[src/rtl/adpll_lock_det.sv]
// ADPLL lock detector: measures reference period, feedback phase and edge count
// per reference window, and runs a hysteretic lock FSM on the results.
module adpll_lock_det #(
    parameter int SYNC_STAGES  = 2,
    parameter int CNT_W        = 16,
    parameter int LOCK_COUNT   = 8,
    parameter int UNLOCK_COUNT = 2,
    parameter int CODE_TOL     = 1
) (
    input  logic             vco_clk,
    input  logic             reset,
    input  logic             ref_in,
    input  logic             fb_in,
    input  logic [3:0]       code_in,
    input  logic             clr_sticky,
    output logic             locked,
    output logic             lost_lock,
    output logic             ref_lost,
    output logic             meas_valid,
    output logic [CNT_W-1:0] ref_period,
    output logic [CNT_W-1:0] fb_phase,
    output logic [2:0]       fb_count,
    output logic [1:0]       lock_state
);

    typedef enum logic [1:0] {
        UNLOCKED = 2'd0,
        LOCKING  = 2'd1,
        LOCKED   = 2'd2,
        SLIPPING = 2'd3
    } state_t;

    localparam int GW = $clog2(LOCK_COUNT + 1);
    localparam int BW = $clog2(UNLOCK_COUNT + 1);
    localparam logic [CNT_W-1:0] CNT_MAX = '1;

    logic [SYNC_STAGES-1:0] ref_sync, fb_sync;
    logic                   ref_dly, fb_dly;
    logic                   ref_rise, fb_rise;
    logic [CNT_W-1:0]       period_cnt, phase_lat;
    logic                   phase_ok;
    logic [2:0]             win_cnt;
    logic [3:0]             code_prev;
    logic [4:0]             code_delta;
    logic                   first_window, eval, sat_hit, good;
    state_t                 state, state_nx;
    logic [GW-1:0]          good_cnt, good_nx;
    logic [BW-1:0]          bad_cnt, bad_nx;
    logic                   set_lost, locked_nx, lost_nx;

    always_ff @(posedge vco_clk) begin
        if (!reset) begin
            ref_sync <= '0;
            fb_sync  <= '0;
            ref_dly  <= 1'b0;
            fb_dly   <= 1'b0;
        end else begin
            ref_sync <= {ref_sync[SYNC_STAGES-2:0], ref_in};
            fb_sync  <= {fb_sync[SYNC_STAGES-2:0], fb_in};
            ref_dly  <= ref_sync[SYNC_STAGES-1];
            fb_dly   <= fb_sync[SYNC_STAGES-1];
        end
    end

    assign ref_rise = ref_sync[SYNC_STAGES-1] & ~ref_dly;
    assign fb_rise  = fb_sync[SYNC_STAGES-1] & ~fb_dly;
    assign ref_lost = (period_cnt == CNT_MAX);
    assign sat_hit  = !ref_rise && (period_cnt == CNT_MAX - 1'b1);
    assign eval     = ref_rise & ~first_window;

    // Phase is the period count at the first fb edge; an fb edge on ref_rise starts the new window at 0.
    always_ff @(posedge vco_clk) begin
        if (!reset) begin
            period_cnt <= '0;
            phase_lat  <= '0;
            phase_ok   <= 1'b0;
            win_cnt    <= '0;
        end else if (ref_rise) begin
            period_cnt <= CNT_W'(1);
            phase_lat  <= '0;
            phase_ok   <= fb_rise;
            win_cnt    <= {2'b00, fb_rise};
        end else begin
            if (period_cnt != CNT_MAX)
                period_cnt <= period_cnt + 1'b1;
            if (fb_rise) begin
                if (win_cnt != 3'd7)
                    win_cnt <= win_cnt + 1'b1;
                if (!phase_ok) begin
                    phase_ok  <= 1'b1;
                    phase_lat <= period_cnt;
                end
            end
        end
    end

    always_comb begin
        if (code_in >= code_prev)
            code_delta = {1'b0, code_in} - {1'b0, code_prev};
        else
            code_delta = {1'b0, code_prev} - {1'b0, code_in};
        good = (win_cnt == 3'd1) && (int'(code_delta) <= CODE_TOL);
    end

    always_ff @(posedge vco_clk) begin
        if (!reset) begin
            meas_valid   <= 1'b0;
            ref_period   <= '0;
            fb_phase     <= '0;
            fb_count     <= '0;
            code_prev    <= '0;
            first_window <= 1'b1;
        end else begin
            meas_valid <= eval;
            if (ref_rise) begin
                code_prev    <= code_in;
                first_window <= 1'b0;
            end else if (sat_hit) begin
                first_window <= 1'b1;
            end
            if (eval) begin
                ref_period <= period_cnt;
                fb_phase   <= phase_ok ? phase_lat : '1;
                fb_count   <= win_cnt;
            end
        end
    end

    always_ff @(posedge vco_clk) begin
        if (!reset) begin
            state     <= UNLOCKED;
            good_cnt  <= '0;
            bad_cnt   <= '0;
            locked    <= 1'b0;
            lost_lock <= 1'b0;
        end else begin
            state     <= state_nx;
            good_cnt  <= good_nx;
            bad_cnt   <= bad_nx;
            locked    <= locked_nx;
            lost_lock <= lost_nx;
        end
    end

    always_comb begin
        state_nx = state;
        good_nx  = good_cnt;
        bad_nx   = bad_cnt;
        set_lost = 1'b0;
        if (sat_hit) begin
            state_nx = UNLOCKED;
            good_nx  = '0;
            bad_nx   = '0;
            set_lost = (state == LOCKED) || (state == SLIPPING);
        end else if (eval) begin
            case (state)
                UNLOCKED: if (good) begin
                    if (LOCK_COUNT == 1) begin
                        state_nx = LOCKED;
                        good_nx  = '0;
                    end else begin
                        state_nx = LOCKING;
                        good_nx  = GW'(1);
                    end
                end
                LOCKING: if (!good) begin
                    state_nx = UNLOCKED;
                    good_nx  = '0;
                end else if (int'(good_cnt) + 1 >= LOCK_COUNT) begin
                    state_nx = LOCKED;
                    good_nx  = '0;
                end else begin
                    good_nx = good_cnt + 1'b1;
                end
                LOCKED: if (!good) begin
                    if (UNLOCK_COUNT == 1) begin
                        state_nx = UNLOCKED;
                        set_lost = 1'b1;
                    end else begin
                        state_nx = SLIPPING;
                        bad_nx   = BW'(1);
                    end
                end
                SLIPPING: if (good) begin
                    state_nx = LOCKED;
                    bad_nx   = '0;
                end else if (int'(bad_cnt) + 1 >= UNLOCK_COUNT) begin
                    state_nx = UNLOCKED;
                    bad_nx   = '0;
                    set_lost = 1'b1;
                end else begin
                    bad_nx = bad_cnt + 1'b1;
                end
                default: state_nx = UNLOCKED;
            endcase
        end
    end

    always_comb begin
        locked_nx = (state_nx == LOCKED) || (state_nx == SLIPPING);
        if (set_lost)
            lost_nx = 1'b1;
        else if (clr_sticky)
            lost_nx = 1'b0;
        else
            lost_nx = lost_lock;
    end

    assign lock_state = state;

endmodule

[config.mk]
export PLATFORM = asap7
export DESIGN_NAME = adpll_lock_det
export DESIGN_NICKNAME = d
export VERILOG_FILES = /design/src/rtl/adpll_lock_det.sv
export SDC_FILE = /design/constraint.sdc
export NUM_CORES = 1
export LEC_CHECK = 0
export BUFFER_PORTS_ARGS = -buffer_cell BUFx2_ASAP7_75t_R
export CELL_PAD_IN_SITES_DETAIL_PLACEMENT = 1
export CELL_PAD_IN_SITES_GLOBAL_PLACEMENT = 1
export CORE_ASPECT_RATIO = 1.5
export CORE_MARGIN = 1
export CORE_UTILIZATION = 46
export CORNER = TC
export CTS_CLUSTER_DIAMETER = 5
export DETAILED_ROUTE_END_ITERATION = 10
export GPL_TIMING_DRIVEN = 0
export PLACE_DENSITY_LB_ADDON = 0.3
export SLEW_MARGIN = 25
export SYNTH_ARGS = -nofsm -noshare
export SYNTH_HDL_FRONTEND = slang
export SYNTH_SLANG_ARGS = --single-unit
[constraint.sdc]
# times in ps, capacitances in fF
create_clock -name vco_clk -period 350 [get_ports vco_clk]
set_clock_uncertainty 5 [all_clocks]
set_input_delay 17.5 -clock vco_clk [delete_from_list [all_inputs] [get_ports vco_clk]]
set_output_delay 17.5 -clock vco_clk [all_outputs]
set_load 0.5 [all_outputs]
Word-level counts from Yosys, hierarchy flattened

Cells that the tools add are included.

Flip-flop bits (word level): 93
Bits of input ports: 9
Output and inout port bits: 41
Word-level logic and storage cells: 108

Add/subtract/negate cells: 8
$lt $le $gt $ge: 4
Equality and inequality tests: 12
Multiplexer cells: 35
Bitwise operators: 8
Reductions and logical operators: 20

Operators by type and width:

| cell                                                           | number |
|---|---|
| == test 16 bit, second input constant                          | 2 |
| 2-to-1 mux 2 bit                                               | 11 |
| adder 16 x 1 -> 16 bit, second input constant                  | 1 |
| 2-to-1 mux 1 bit                                               | 16 |
| 2-to-1 mux 16 bit                                              | 1 |
| != test 16 bit, second input constant                          | 1 |
| nonzero test 2 bit                                             | 7 |
| 2-to-1 mux 4 bit                                               | 3 |
| subtractor 4 x 4 -> 5 bit                                      | 2 |
| == test 2 bit, second input constant                           | 4 |
| one-hot mux 2 bit (4 select lines)                             | 1 |
| one-hot mux 4 bit (2 select lines)                             | 1 |
| AND reduction 2 bit                                            | 3 |
| AND reduction 3 bit                                            | 2 |
| adder 4 x 1 -> 5 bit, second input constant                    | 1 |
| >= comparator 5 x 4 -> 1 bit, second input constant            | 1 |
| less-or-equal comparator 5 x 1 -> 1 bit, second input constant | 1 |
| 2-to-1 mux 5 bit                                               | 1 |
| NOT 1 bit                                                      | 5 |
| adder 4 x 1 -> 4 bit, second input constant                    | 1 |
| >= comparator 4 bit                                            | 1 |
| != test 2 bit, second input constant                           | 2 |
| one-hot mux 2 bit (2 select lines)                             | 1 |
| OR reduction 2 bit                                             | 2 |
| other kinds (12)                                               | 16 |

Logic depth before layout (Yosys ltp)

Gate-level depths: netlist (run 1).

Word-level depth: 10
Gate-level depth with buffers: 7
Gate-level depth less buffers: 6

Worst setup path after synthesis (run 1)

No wires, ideal clock.

Path type: flip-flop to flip-flop
Start point: reg code_prev[1]
End point: reg locked
Setup time: 20.1 ps
Arrival: 260.9 ps
Required time: 324.9 ps
Slack: 64.0 ps
Stages on the path, launching flop included: 7
Buffers on the path: 0
Period minus slack after synthesis: 286.0 ps
Cell sequence: DFFHQNx1 > AND3x1 > OR5x1 > AO31x2 > AOI21x1 > AND5x1 > OA211x2

Word-level cells in the longest chain between the ends: 10
Elaborated cells on any way between the ends: 16
Classes of those cells: add/sub: 2; order compare: 2; eq/ne: 2; mux: 8; reduce/logical: 2

RTL lines:

| element                                                 | line | RTL |
|---|---|---|
| start, declared                                         | 43   | `logic [3:0] code_prev;` |
| start signal, assigned                                  | 116  | `code_prev <= code_in;` |
| subtractor 4 x 4 -> 5 bit, or another cell as far along | 101  | `code_delta = {1'b0, code_prev} - {1'b0, code_in};` |
| 2-to-1 mux 5 bit (*)                                    | 98   | `if (code_in >= code_prev)` |
| less-or-equal comparator 5 x 1 -> 1 bit (*)             | 102  | `good = (win_cnt == 3'd1) && (int'(code_delta) <= CODE_TOL);` |
| logical AND 1 bit (*)                                   | 102  |  |
| 2-to-1 mux 2 bit (on tied branches)                     | --   |  |
| one-hot mux 2 bit (4 select lines) (*)                  | 156  | `case (state)` |
| 2-to-1 mux 2 bit (*)                                    | 155  | `end else if (eval) begin` |
| 2-to-1 mux 2 bit (*)                                    | 150  | `if (sat_hit) begin` |
| == test 2 bit                                           | 200  | `locked_nx = (state_nx == LOCKED) \|\| (state_nx == SLIPPING);` |
| logical OR 1 bit (*)                                    | 200  |  |
| end signal, assigned                                    | 140  | `locked <= locked_nx;` |
| end, declared                                           | 16   | `output logic locked,` |

Mark *: on every way between the ends. The rest lies on a longest branch, timed or not.
A chain may end at the register's enable or synchronous reset.

Final worst setup path (run 1)

Start point: reg period_cnt[4]
End point: out ref_lost

Word-level cells in the longest chain between the ends: 1

RTL lines:

| element                | line | RTL |
|---|---|---|
| start, declared        | 40   | `logic [CNT_W-1:0] period_cnt, phase_lat;` |
| start signal, assigned | 85   | `period_cnt <= period_cnt + 1'b1;` |
| == test 16 bit         | 67   | `assign ref_lost = (period_cnt == CNT_MAX);` |
| end, declared          | 18   | `output logic ref_lost,` |

No other way between the ends.

==> results by group, run 1 <==
Place
  • Port bufs: 49
  • Pre-CTS setup slack: 49.06 ps
  • DP Cell Count: 591
  • Post-DP HPWL: 892.3 um
  • Gpl congestion: 0.5825

Global routing
  • Global-route wire length before repair: 1862 um
  • Overflow after GRT: 0
  • Largest net degree at the start of global routing: 14
  • Total track usage: 0.08425
  • Vias in the first global route: 3988

Timing
  • Peak Freq: 3227 MHz
  • Final Slew Violations: 0
  • # setup viols final: 0
  • Period utilization: 0.8853
  • Sum Neg Setup Slack: 0 ps
  • RSZ-0062 raised after global routing: false
  • Setup WS post-layout: 40.15 ps
  • Hold slack final: 4.261 ps
  • Rel. slew slack: 0.7194
  • Min Tclk post-route: 309.9 ps
  • Worst-Margin Slew: 89.78 ps
  • Final hold violation count: 0

Synthesis
  • Net Count, Synth: 451
  • Most common library cells after synthesis: 90 x DFFHQNx1, 84 x INVx1, 60 x OA211x2, 33 x NAND2x1, 27 x OR3x1
  • Main area contributors after synthesis: DFFHQNx1 46%, OA211x2 12%, INVx1 6.4%, NAND2x1 5.1%, OR3x1 4.1%
  • Flops & latches, synth: 90
  • Mean Syn Cell Area: 0.1291 sq um
  • Yosys warning count: 1
  • Count leader, synth: DFFHQNx1
  • Synthesized instance count: 442
  • Register area share after synthesis: 0.4600
  • Number of distinct library cells after synthesis: 33
  • Fraction of registers with async set or reset after synthesis: 0
  • Largest area contributor in the netlist: DFFHQNx1
  • Synth Cell Area: 57.05 sq um
  • Share of the synthesized area in the top cell type: 0.4600
  • Most common flop cell mapped by yosys: DFFHQNx1

Cells and area
  • Final net count: 526
  • Final core utilization: 0.5467
  • P&R area growth vs syn: 16.66%
  • Proportion of layout cells with a drive suffix above 1: 0.4100
  • Final Non-Filler Cells: 622
  • Ant. Diodes: 0

Clock network
  • Clock net sink count: 90
  • Root Buffer: BUFx4
  • H-tree Lvls: 3
  • Clock tree buffer depth: 2
  • Clk Latency, worst-skew pair: 65 ps
  • CTS buffer count: 9
  • Post_cts resized: 0
  • CTS tree: built
  • Clk slew on worst S/H paths: 26 ps

Floorplan
  • Die area: 173.5 sq um
  • FP Rows: 50
  • Die Wd: 11.09 um
  • Initial Util: 0.4686
  • Core ar.: 121.7 sq um
  • Die Ht: 15.64 um
  • Io pins: 50

Setup path
  • Crit-path max FO: 6
  • Crit path launch type: register
  • CP endpoint kind: output port
  • CP Data Arrival Time: 287 ps
  • Worst EP required: 328 ps
  • WS Path Type: reg -> out

Power
  • Peak supply drop: 2.539 mV
  • Pwr Density: 8382 nW/um^2
  • Leakage power: 64.10 nW

Detailed routing
  • Avg WL per Cell: 1.873 um
  • Vias: 3996
  • Initial DRC count: 65
  • Avg Vias per Cell: 6.424
  • Final ANT Viol Nets: 0
  • Drt drc: 0
  • DR pass1 iterations: 4
  • WL final: 1165 um

Hold path
  • Hold WC Path Type: in -> reg

Flow run
  • Max Cap Viol: 0

Status
  • Status: finished clean
## sequential cells by signal, indices dropped and copies added, names as in the netlist
signal and count:
meas_valid 1, lock_state 1, phase_ok 1, locked 1, ref_sync 2, bad_cnt 1, fb_phase 16, good_cnt 3
win_cnt 3, fb_count 3, code_prev 4, lost_lock 1, phase_lat 16, fb_dly 1, ref_dly 1, ref_period 16
first_window 1, fb_sync 2, period_cnt 16
## kinds of logic after synthesis
logic type,after synthesis,share of synthesized area
flip-flops,90,0.4600
AO/OA/AOI/OAI,104,0.2067
buffers and inverters,109,0.09762
XOR/XNOR,8,0.02274
AND/OR/NAND/NOR,131,0.2129
## power breakdown
| part | internal, mW | total [mW] | switching, mW | leakage [nW] |
|---|---|---|---|---|
| Clock | 0.0986 | 0.198 | 0.0991 | 2.40 |
| Combinational | 0.0219 | 0.0445 | 0.0225 | 41.9 |
| Sequential | 0.312 | 0.316 | 0.00418 | 19.8 |
| Total | 0.432 | 0.558 | 0.126 | 64.1 |
## final timing paths
| path | start | end | slack (ps) | cells after the start |
|---|---|---|---|---|
| hold / removal | code_in[1] | code_prev[1] | 4 | 3 |
| setup reg to reg | period_cnt[4] | period_cnt[6] | 48 | 6 |
| hold reg to reg | fb_sync[0] | fb_sync[1] | 42 | 1 |
| setup / recovery | period_cnt[4] | ref_lost | 40 | 4 |
## placed cells by master, fill, tap and decap left out, drive strengths merged
cell    count
AND2       21
AND3       13
AND4        3
AND5        2
AO21       24
AO221       1
AO31        1
AOI21       4
AOI211      3
BUF       105
DFFHQN     90
INV        84
NAND2      33
NAND3       1
NOR2       14
NOR3        2
OA21        7
OA211      60
OA22        1
OA31        1
OAI21       2
OR2         4
OR3        27
OR4         9
OR5         2
XNOR2       6
XOR2        2
## routing by layer
layer  up-vias  global-route usage  wire length (um)
M3         122              0.2037               666
M7           -                   0                 0
M4          41             0.01932                42
M6           0                   0                 0
M5           0             0.02485                32
M1        1620                   -                 -
M2        2213              0.1541               424
## worst max-delay path: stages (launching register included)
cell and delay (ps):
DFFHQNx1 74, OR5x1 55, OR3x1 50, NOR2x1 21, BUFx2 22
## stage by stage
| stage | area, sq um | total power, mW |
|---|---|---|
| 6_report | 66.56 | 0.5579 |
| 2_1_floorplan | 57.05 | 0.3608 |
| 4_1_cts | 66.56 | 0.5593 |
| 3_3_place_gp | 63.54 | 0.3693 |
| 5_1_grt | 66.56 | 0.5705 |
| 3_5_place_dp | 63.54 | 0.3704 |
## final cells by class
type	instances	area, sq um
sequential	90	26.24
buffer	25	1.895
multi-input combinational	243	25.24
timing repair buffer	64	4.666
fill	888	55.19
tap	100	2.916
clock buffer	16	1.925
inverter	84	3.674
## what timing repair did
action / 4_1_cts / 5_1_grt
endpoints found under the hold margin: 12 / 0
hold buffers: 15 / 0
setup buffers: 0 / 0
Note: power is estimated with default switching activity, not from simulation.
==> inputs of run 2 (changes only) <==
--- a/config.mk
+++ b/config.mk
@@ -5,6 +5,7 @@
 export SDC_FILE = /design/constraint.sdc
 export NUM_CORES = 1
 export LEC_CHECK = 0
+export ABC_AREA = 1
 export BUFFER_PORTS_ARGS = -buffer_cell BUFx2_ASAP7_75t_R
 export CELL_PAD_IN_SITES_DETAIL_PLACEMENT = 1
 export CELL_PAD_IN_SITES_GLOBAL_PLACEMENT = 1
==> results by group, run 2 <==
Status
  • Status: finished clean (unchanged)

Synthesis
  • Most common flop cell mapped by yosys: DFFHQNx1 (unchanged)
  • Main combinational cell family by area after synthesis: compound AO/OA/AOI/OAI gates (was simple AND/OR/NAND/NOR gates)
  • Net Count, Synth: 472 (was 451)
  • Main area contributors after synthesis: DFFHQNx1 44%, OA211x2 7.1%, OA21x2 7.0%, INVx1 6.2%, NAND2x1 6.0% (was DFFHQNx1 46%, OA211x2 12%, INVx1 6.4%, NAND2x1 5.1%, OR3x1 4.1%)
  • Adder-Cell Fraction of Synth Area: 0 (unchanged)
  • Share of the synthesized area in the top cell type: 0.4414 (was 0.4600)
  • Count leader, synth: DFFHQNx1 (unchanged)
  • Most common library cells after synthesis: 90 x DFFHQNx1, 84 x INVx1, 41 x NAND2x1, 41 x OA21x2, 36 x OA211x2 (was 90 x DFFHQNx1, 84 x INVx1, 60 x OA211x2, 33 x NAND2x1, 27 x OR3x1)
  • XOR/XNOR share of the synthesized area: 0.01913 (was 0.02274)
  • Flops & latches, synth: 90 (unchanged)
  • Mean Syn Cell Area: 0.1284 sq um (was 0.1291 sq um)
  • Complex-gate fraction of the synthesized area: 0.2278 (was 0.2067)
  • Fraction of registers with async set or reset after synthesis: 0 (unchanged)
  • Synthesized instance count: 463 (was 442)
  • Simple-Gate Fraction of Synth Area: 0.2094 (was 0.2129)
  • Synth Cell Area: 59.46 sq um (was 57.05 sq um)
  • Number of distinct library cells after synthesis: 32 (was 33)
  • Register area share after synthesis: 0.4414 (was 0.4600)
  • Yosys warning count: 1 (unchanged)
  • Largest area contributor in the netlist: DFFHQNx1 (unchanged)

Place
  • Port bufs: 46 (was 49)
  • Post-DP HPWL: 905.1 um (was 892.3 um)
  • Placed Area: 65.79 sq um (was 63.54 sq um)
  • Gpl congestion: 0.5347 (was 0.5825)

Timing
  • Rel. slew slack: 0.7548 (was 0.7194)
  • Sum Neg Setup Slack: 0 ps (unchanged)
  • RSZ-0062 raised after global routing: false (unchanged)
  • Period utilization: 0.8845 (was 0.8853)
  • Peak Freq: 3230 MHz (was 3227 MHz)
  • Final hold violation count: 0 (unchanged)
  • Min Tclk post-route: 309.6 ps (was 309.9 ps)
  • Worst-Margin Slew: 78.47 ps (was 89.78 ps)
  • # setup viols final: 0 (unchanged)
  • Final Slew Violations: 0 (unchanged)

Detailed routing
  • DR pass1 iterations: 2 (was 4)
  • Final ANT Viol Nets: 0 (unchanged)
  • Initial DRC count: 90 (was 65)
  • Vias: 3875 (was 3996)
  • WL final: 1135 um (was 1165 um)
  • Drt drc: 0 (unchanged)
  • Avg Vias per Cell: 6.045 (was 6.424)
  • Avg WL per Cell: 1.771 um (was 1.873 um)

Clock network
  • Post-CTS setup buffer count: 0 (unchanged)
  • Clk Latency, worst-skew pair: 65 ps (about the same)
  • CTS tree: built (unchanged)
  • CTS Hold Bufs: 13 (was 15)
  • CTS buffer count: 9 (unchanged)
  • Root Buffer: BUFx4 (unchanged)
  • Clock tree buffer depth: 2 (unchanged)
  • Post_cts resized: 0 (unchanged)
  • H-tree Lvls: 3 (unchanged)
  • Clock net sink count: 90 (unchanged)
  • Clk slew on worst S/H paths: 26 ps (about the same)

Setup path
  • CP Data Arrival Time: 287 ps (about the same)
  • Cell repeated most along the worst path: NOR2x2
  • Crit-path max FO: 5 (was 6)
  • Worst EP required: 328 ps (about the same)
  • Critical path cell sequence: NOR2x1, NAND3x2, NOR2x2, INVx2, NOR2x2, BUFx2 (was OR5x1, OR3x1, NOR2x1, BUFx2)
  • CP peak stage delay: 69 ps (was 74 ps)
  • WP buf/inv: 2 (was 1)
  • Max stage delay cell, worst path: DFFHQNx1 (unchanged)
  • CP endpoint kind: output port (unchanged)
  • Crit path max-delay family: simple AND/OR/NAND/NOR gates (unchanged)
  • Crit path launch type: register (unchanged)
  • WS Path Type: reg -> out (unchanged)

Power
  • Peak supply drop: 2.513 mV (was 2.539 mV)
  • Pwr Density: 8072 nW/um^2 (was 8382 nW/um^2)
  • Leakage power: 64.35 nW (was 64.10 nW)

Global routing
  • Overflow after GRT: 0 (unchanged)
  • Vias in the first global route: 4019 (was 3988)
  • Total track usage: 0.08272 (was 0.08425)
  • Largest net degree at the start of global routing: 15 (was 14)
  • Global-route wire length before repair: 1869 um (was 1862 um)

Floorplan
  • Die area: 179.6 sq um (was 173.5 sq um)
  • Die Ht: 15.92 um (was 15.64 um)
  • FP Rows: 51 (was 50)
  • Io pins: 50 (unchanged)
  • Initial Util: 0.4676 (was 0.4686)
  • Core ar.: 127.2 sq um (was 121.7 sq um)
  • Die Wd: 11.28 um (was 11.09 um)

Flow run
  • Max Cap Viol: 0 (unchanged)

Cells and area
  • Final net count: 543 (was 526)
  • Most common cell after layout, fill and taps aside: DFFHQNx1 (was BUFx2)
  • Finished Cell Area: 68.69 sq um (was 66.56 sq um)
  • Most frequent cells in the layout: 90 x DFFHQNx1, 84 x INVx1, 82 x BUFx2 (was 91 x BUFx2, 90 x DFFHQNx1, 84 x INVx1)
  • Proportion of layout cells with a drive suffix above 1: 0.3878 (was 0.4100)
  • Ant. Diodes: 0 (unchanged)
  • P&R area growth vs syn: 15.52% (was 16.66%)

Hold path
  • Hold WC Path Type: in -> reg (unchanged)
[run 2: changes by cell type after synthesis, moves of 5 or more]
cell	before	now
OR3x1	27	22
AND2x2	20	6
NOR2x1	14	26
OA21x2	7	41
NAND2x1	33	41
OA211x2	60	36
AOI21x1	4	20
BUFx3	0	5
OAI21x1	2	9
AO21x1	24	12
INVx2	0	5
[run 2: power by group]
group          switching [mW]  total, mW  internal (mW)
clock network           0.102      0.194         0.0914
logic                  0.0257     0.0454         0.0196
registers             0.00404      0.315          0.311
total                   0.132      0.554          0.422
[run 2: cell families after synthesis]
kind of cell | after synthesis
buf+inv | 117
compound gates | 123
flops | 90
simple gates | 126
xor+xnor | 7
[run 2: worst min-delay path: stages]
cell	delay, ps
BUFx2	15
BUFx2	23
OA211x2	32
[run 2: cell type report]
cell class	instances	area [sq um]
multi-input cells	256	27.13
clock buffers	13	1.662
fillers	926	58.47
flip-flops and latches	90	26.24
well taps	102	2.974
clock inverters	3	0.2187
repair buffers	60	4.374
inverters	91	4.112
plain buffers	26	1.968
[run 2: per-stage QoR]
step	hold WS (ps)	setup WS, ps	total power [mW]	instances	utilization
floorplan	18.55	88.84	0.3633	463	-
detailed placement	35.52	59.00	0.3716	611	0.5174
global route	0.3172	26.44	0.5673	641	0.5402
CTS	1.227	40.44	0.5570	640	0.5396
global placement	35.28	63.40	0.3708	611	0.5174
finish	2.479	40.42	0.5544	641	0.5402
[run 2: routing by layer]
metal  track usage  share of wire  wire length (um)  vias up
M4         0.02281          0.048                55       35
M2          0.1618           0.37               420     2106
M3          0.1888           0.55               624      109
M7               0              0                 0        -
M5         0.02393          0.030                34        0
M6               0              0                 0        0
M1               -              -                 -     1625
[run 2: path summary, 6_finish.rpt]
kind / slack (ps) / to / startpoint / cells after the start
worst max-delay path: 40 / ref_lost / period_cnt[1] / 6
worst min-delay path: 2 / code_prev[2] / code_in[2] / 3
worst max register to register: 60 / locked / period_cnt[8] / 8
worst min register to register: 44 / fb_sync[1] / fb_sync[0] / 1
==> inputs of run 3 (changes only) <==
--- a/config.mk
+++ b/config.mk
@@ -10,7 +10,6 @@
 export CELL_PAD_IN_SITES_DETAIL_PLACEMENT = 1
 export CELL_PAD_IN_SITES_GLOBAL_PLACEMENT = 1
 export CORE_ASPECT_RATIO = 1.5
-export CORE_MARGIN = 1
 export CORE_UTILIZATION = 46
 export CORNER = TC
 export CTS_CLUSTER_DIAMETER = 5
==> constraint.sdc (replaced) <==
# times in ps, capacitances in fF
create_clock -name vco_clk -period 330 [get_ports vco_clk]
set_clock_uncertainty 5 [all_clocks]
set_input_delay 16.5 -clock vco_clk [delete_from_list [all_inputs] [get_ports vco_clk]]
set_output_delay 16.5 -clock vco_clk [all_outputs]
set_load 0.5 [all_outputs]
==> results by group, run 3 (synthesized netlist as in run 2, its figures left out) <==
Setup path
  • CP endpoint kind: output port (unchanged)
  • WS Path Type: reg -> out (unchanged)
  • CP Data Arrival Time: 287 ps (about the same)
  • Crit-path max FO: 5 (unchanged)
  • Critical path cell sequence: NOR2x1, NAND3x2, NOR2x2, INVx2, NOR2x2, BUFx2 (unchanged)
  • Cell repeated most along the worst path: NOR2x2 (unchanged)
  • Worst EP required: 309 ps (was 328 ps)
  • Crit path launch type: register (unchanged)
  • Max stage delay cell, worst path: DFFHQNx1 (unchanged)
  • CP peak stage delay: 69 ps (about the same)

Detailed routing
  • DR WL M4: 56 um (was 55 um)
  • Avg WL per Cell: 1.771 um (about the same)
  • Vias: 3882 (was 3875)
  • Final ANT Viol Nets: 0 (unchanged)
  • Drt drc: 0 (unchanged)
  • Initial DRC count: 94 (was 90)
  • WL final: 1137 um (was 1135 um)
  • Wire length on M2: 420 um (unchanged)
  • DR pass1 iterations: 2 (unchanged)
  • Routed M3 length: 625 um (was 624 um)
  • Avg Vias per Cell: 6.047 (was 6.045)

Timing
  • Final hold violation count: 0 (unchanged)
  • # setup viols final: 0 (unchanged)
  • Final Slew Violations: 0 (unchanged)
  • RSZ-0062 raised after global routing: false (unchanged)
  • Sum Neg Setup Slack: 0 ps (unchanged)
  • Worst-Margin Slew: 78.55 ps (was 78.47 ps)
  • Rel. slew slack: 0.7545 (was 0.7548)
  • Min Tclk post-route: 308.7 ps
  • Period utilization: 0.9354
  • Peak Freq: 3239 MHz

Cells and area
  • Area of the multi-input gates: 27.13 sq um (unchanged)
  • P&R area growth vs syn: 15.65% (was 15.52%)
  • Proportion of layout cells with a drive suffix above 1: 0.3889 (was 0.3878)
  • Final net count: 544 (was 543)
  • # fillers: 928 (was 926)
  • Most common cell after layout, fill and taps aside: DFFHQNx1 (unchanged)
  • Ant. Diodes: 0 (unchanged)
  • Final core utilization: 0.5408 (was 0.5402)
  • Register Area: 26.24 sq um (unchanged)
  • Most frequent cells in the layout: 90 x DFFHQNx1, 84 x INVx1, 83 x BUFx2 (was 90 x DFFHQNx1, 84 x INVx1, 82 x BUFx2)

Global routing
  • Largest net degree at the start of global routing: 15 (unchanged)
  • Global-route wire length before repair: 1869 um (unchanged)
  • Total track usage: 0.08272 (unchanged)
  • Vias in the first global route: 4019 (unchanged)
  • Overflow after GRT: 0 (unchanged)

Clock network
  • Clk Latency, worst-skew pair: 65 ps (about the same)
  • Post-CTS setup buffer count: 0 (unchanged)
  • Clock net sink count: 90 (unchanged)
  • Clock tree buffer depth: 2 (unchanged)
  • H-tree Lvls: 3 (unchanged)
  • CTS tree: built (unchanged)
  • Clk slew on worst S/H paths: 26 ps (about the same)
  • Post_cts resized: 0 (unchanged)
  • CTS buffer count: 9 (unchanged)
  • Root Buffer: BUFx4 (unchanged)

Power
  • Leakage power: 64.42 nW (was 64.35 nW)
  • Pwr Density: 8557 nW/um^2 (was 8072 nW/um^2)
  • Peak supply drop: 2.665 mV (was 2.513 mV)

Floorplan
  • FP Rows: 51 (unchanged)
  • Die area: 179.6 sq um (unchanged)
  • Die Ht: 15.92 um (unchanged)
  • Core ar.: 127.2 sq um (unchanged)
  • Initial Util: 0.4676 (unchanged)
  • Io pins: 50 (unchanged)
  • Die Wd: 11.28 um (unchanged)

Status
  • Status: finished clean (unchanged)

Flow run
  • Max Cap Viol: 0 (unchanged)

Place
  • Post-DP HPWL: 905.1 um (unchanged)
  • Port bufs: 46 (unchanged)
  • Gpl congestion: 0.5347 (unchanged)

Hold path
  • Hold WC Path Type: in -> reg (unchanged)
## run 3: final cells by class
cell class,count,share of cell area
clock buffer,13,0.02417
sequential,90,0.3817
clock inverter,3,0.003181
timing repair buffer,61,0.06467
buffer,26,0.02863
multi-input combinational,256,0.3946
tap,102,0.04326
inverter,91,0.05980
## run 3: what timing repair did
action | 4_1_cts | 5_1_grt
endpoints found under the setup margin | 0 | 0
hold buffers | 13 | 2
hold endpoints to repair | 13 | 2
## run 3: power breakdown
| part | total, mW | internal, mW | leakage [nW] | switching, mW |
|---|---|---|---|---|
| Combinational | 0.0483 | 0.0210 | 42.2 | 0.0273 |
| Sequential | 0.334 | 0.330 | 19.8 | 0.00430 |
| Clock | 0.206 | 0.0969 | 2.36 | 0.109 |
## run 3: critical path, delay by kind of cell (launching register included)
| kind | cells | cell delay (ps) |
|---|---|---|
| and+or+nand+nor | 4 | 108 |
| buffers and inverters | 2 | 42 |
| DFF | 1 | 69 |
## run 3: final timing paths
check                     start            to  slack, ps  cells after the start
hold / removal       code_in[3]  code_prev[3]          3                      3
hold reg to reg      fb_sync[0]    fb_sync[1]         44                      1
setup reg to reg  period_cnt[8]        locked         40                      8
setup / recovery  period_cnt[1]      ref_lost         21                      6
## run 3: layer usage
layer,global-route usage,share of wire
M3,0.1888,0.55
M5,0.02393,0.030
M7,0,0
M2,0.1618,0.37
M6,0,0
M4,0.02281,0.049
## run 3: per-stage QoR
step / cell area [sq um] / setup WS, ps / hold slack, ps / cells / power (mW)
finish: 68.76 / 21.31 / 2.784 / 642 / 0.5884
global route: 68.76 / 7.439 / 0.05250 / 642 / 0.6019
CTS: 68.61 / 21.44 / 0.2271 / 640 / 0.5908
detailed placement: 65.79 / 39.00 / 34.52 / 611 / 0.3942
global placement: 65.79 / 43.40 / 34.28 / 611 / 0.3933
floorplan: 59.46 / 68.84 / 17.55 / 463 / 0.3853
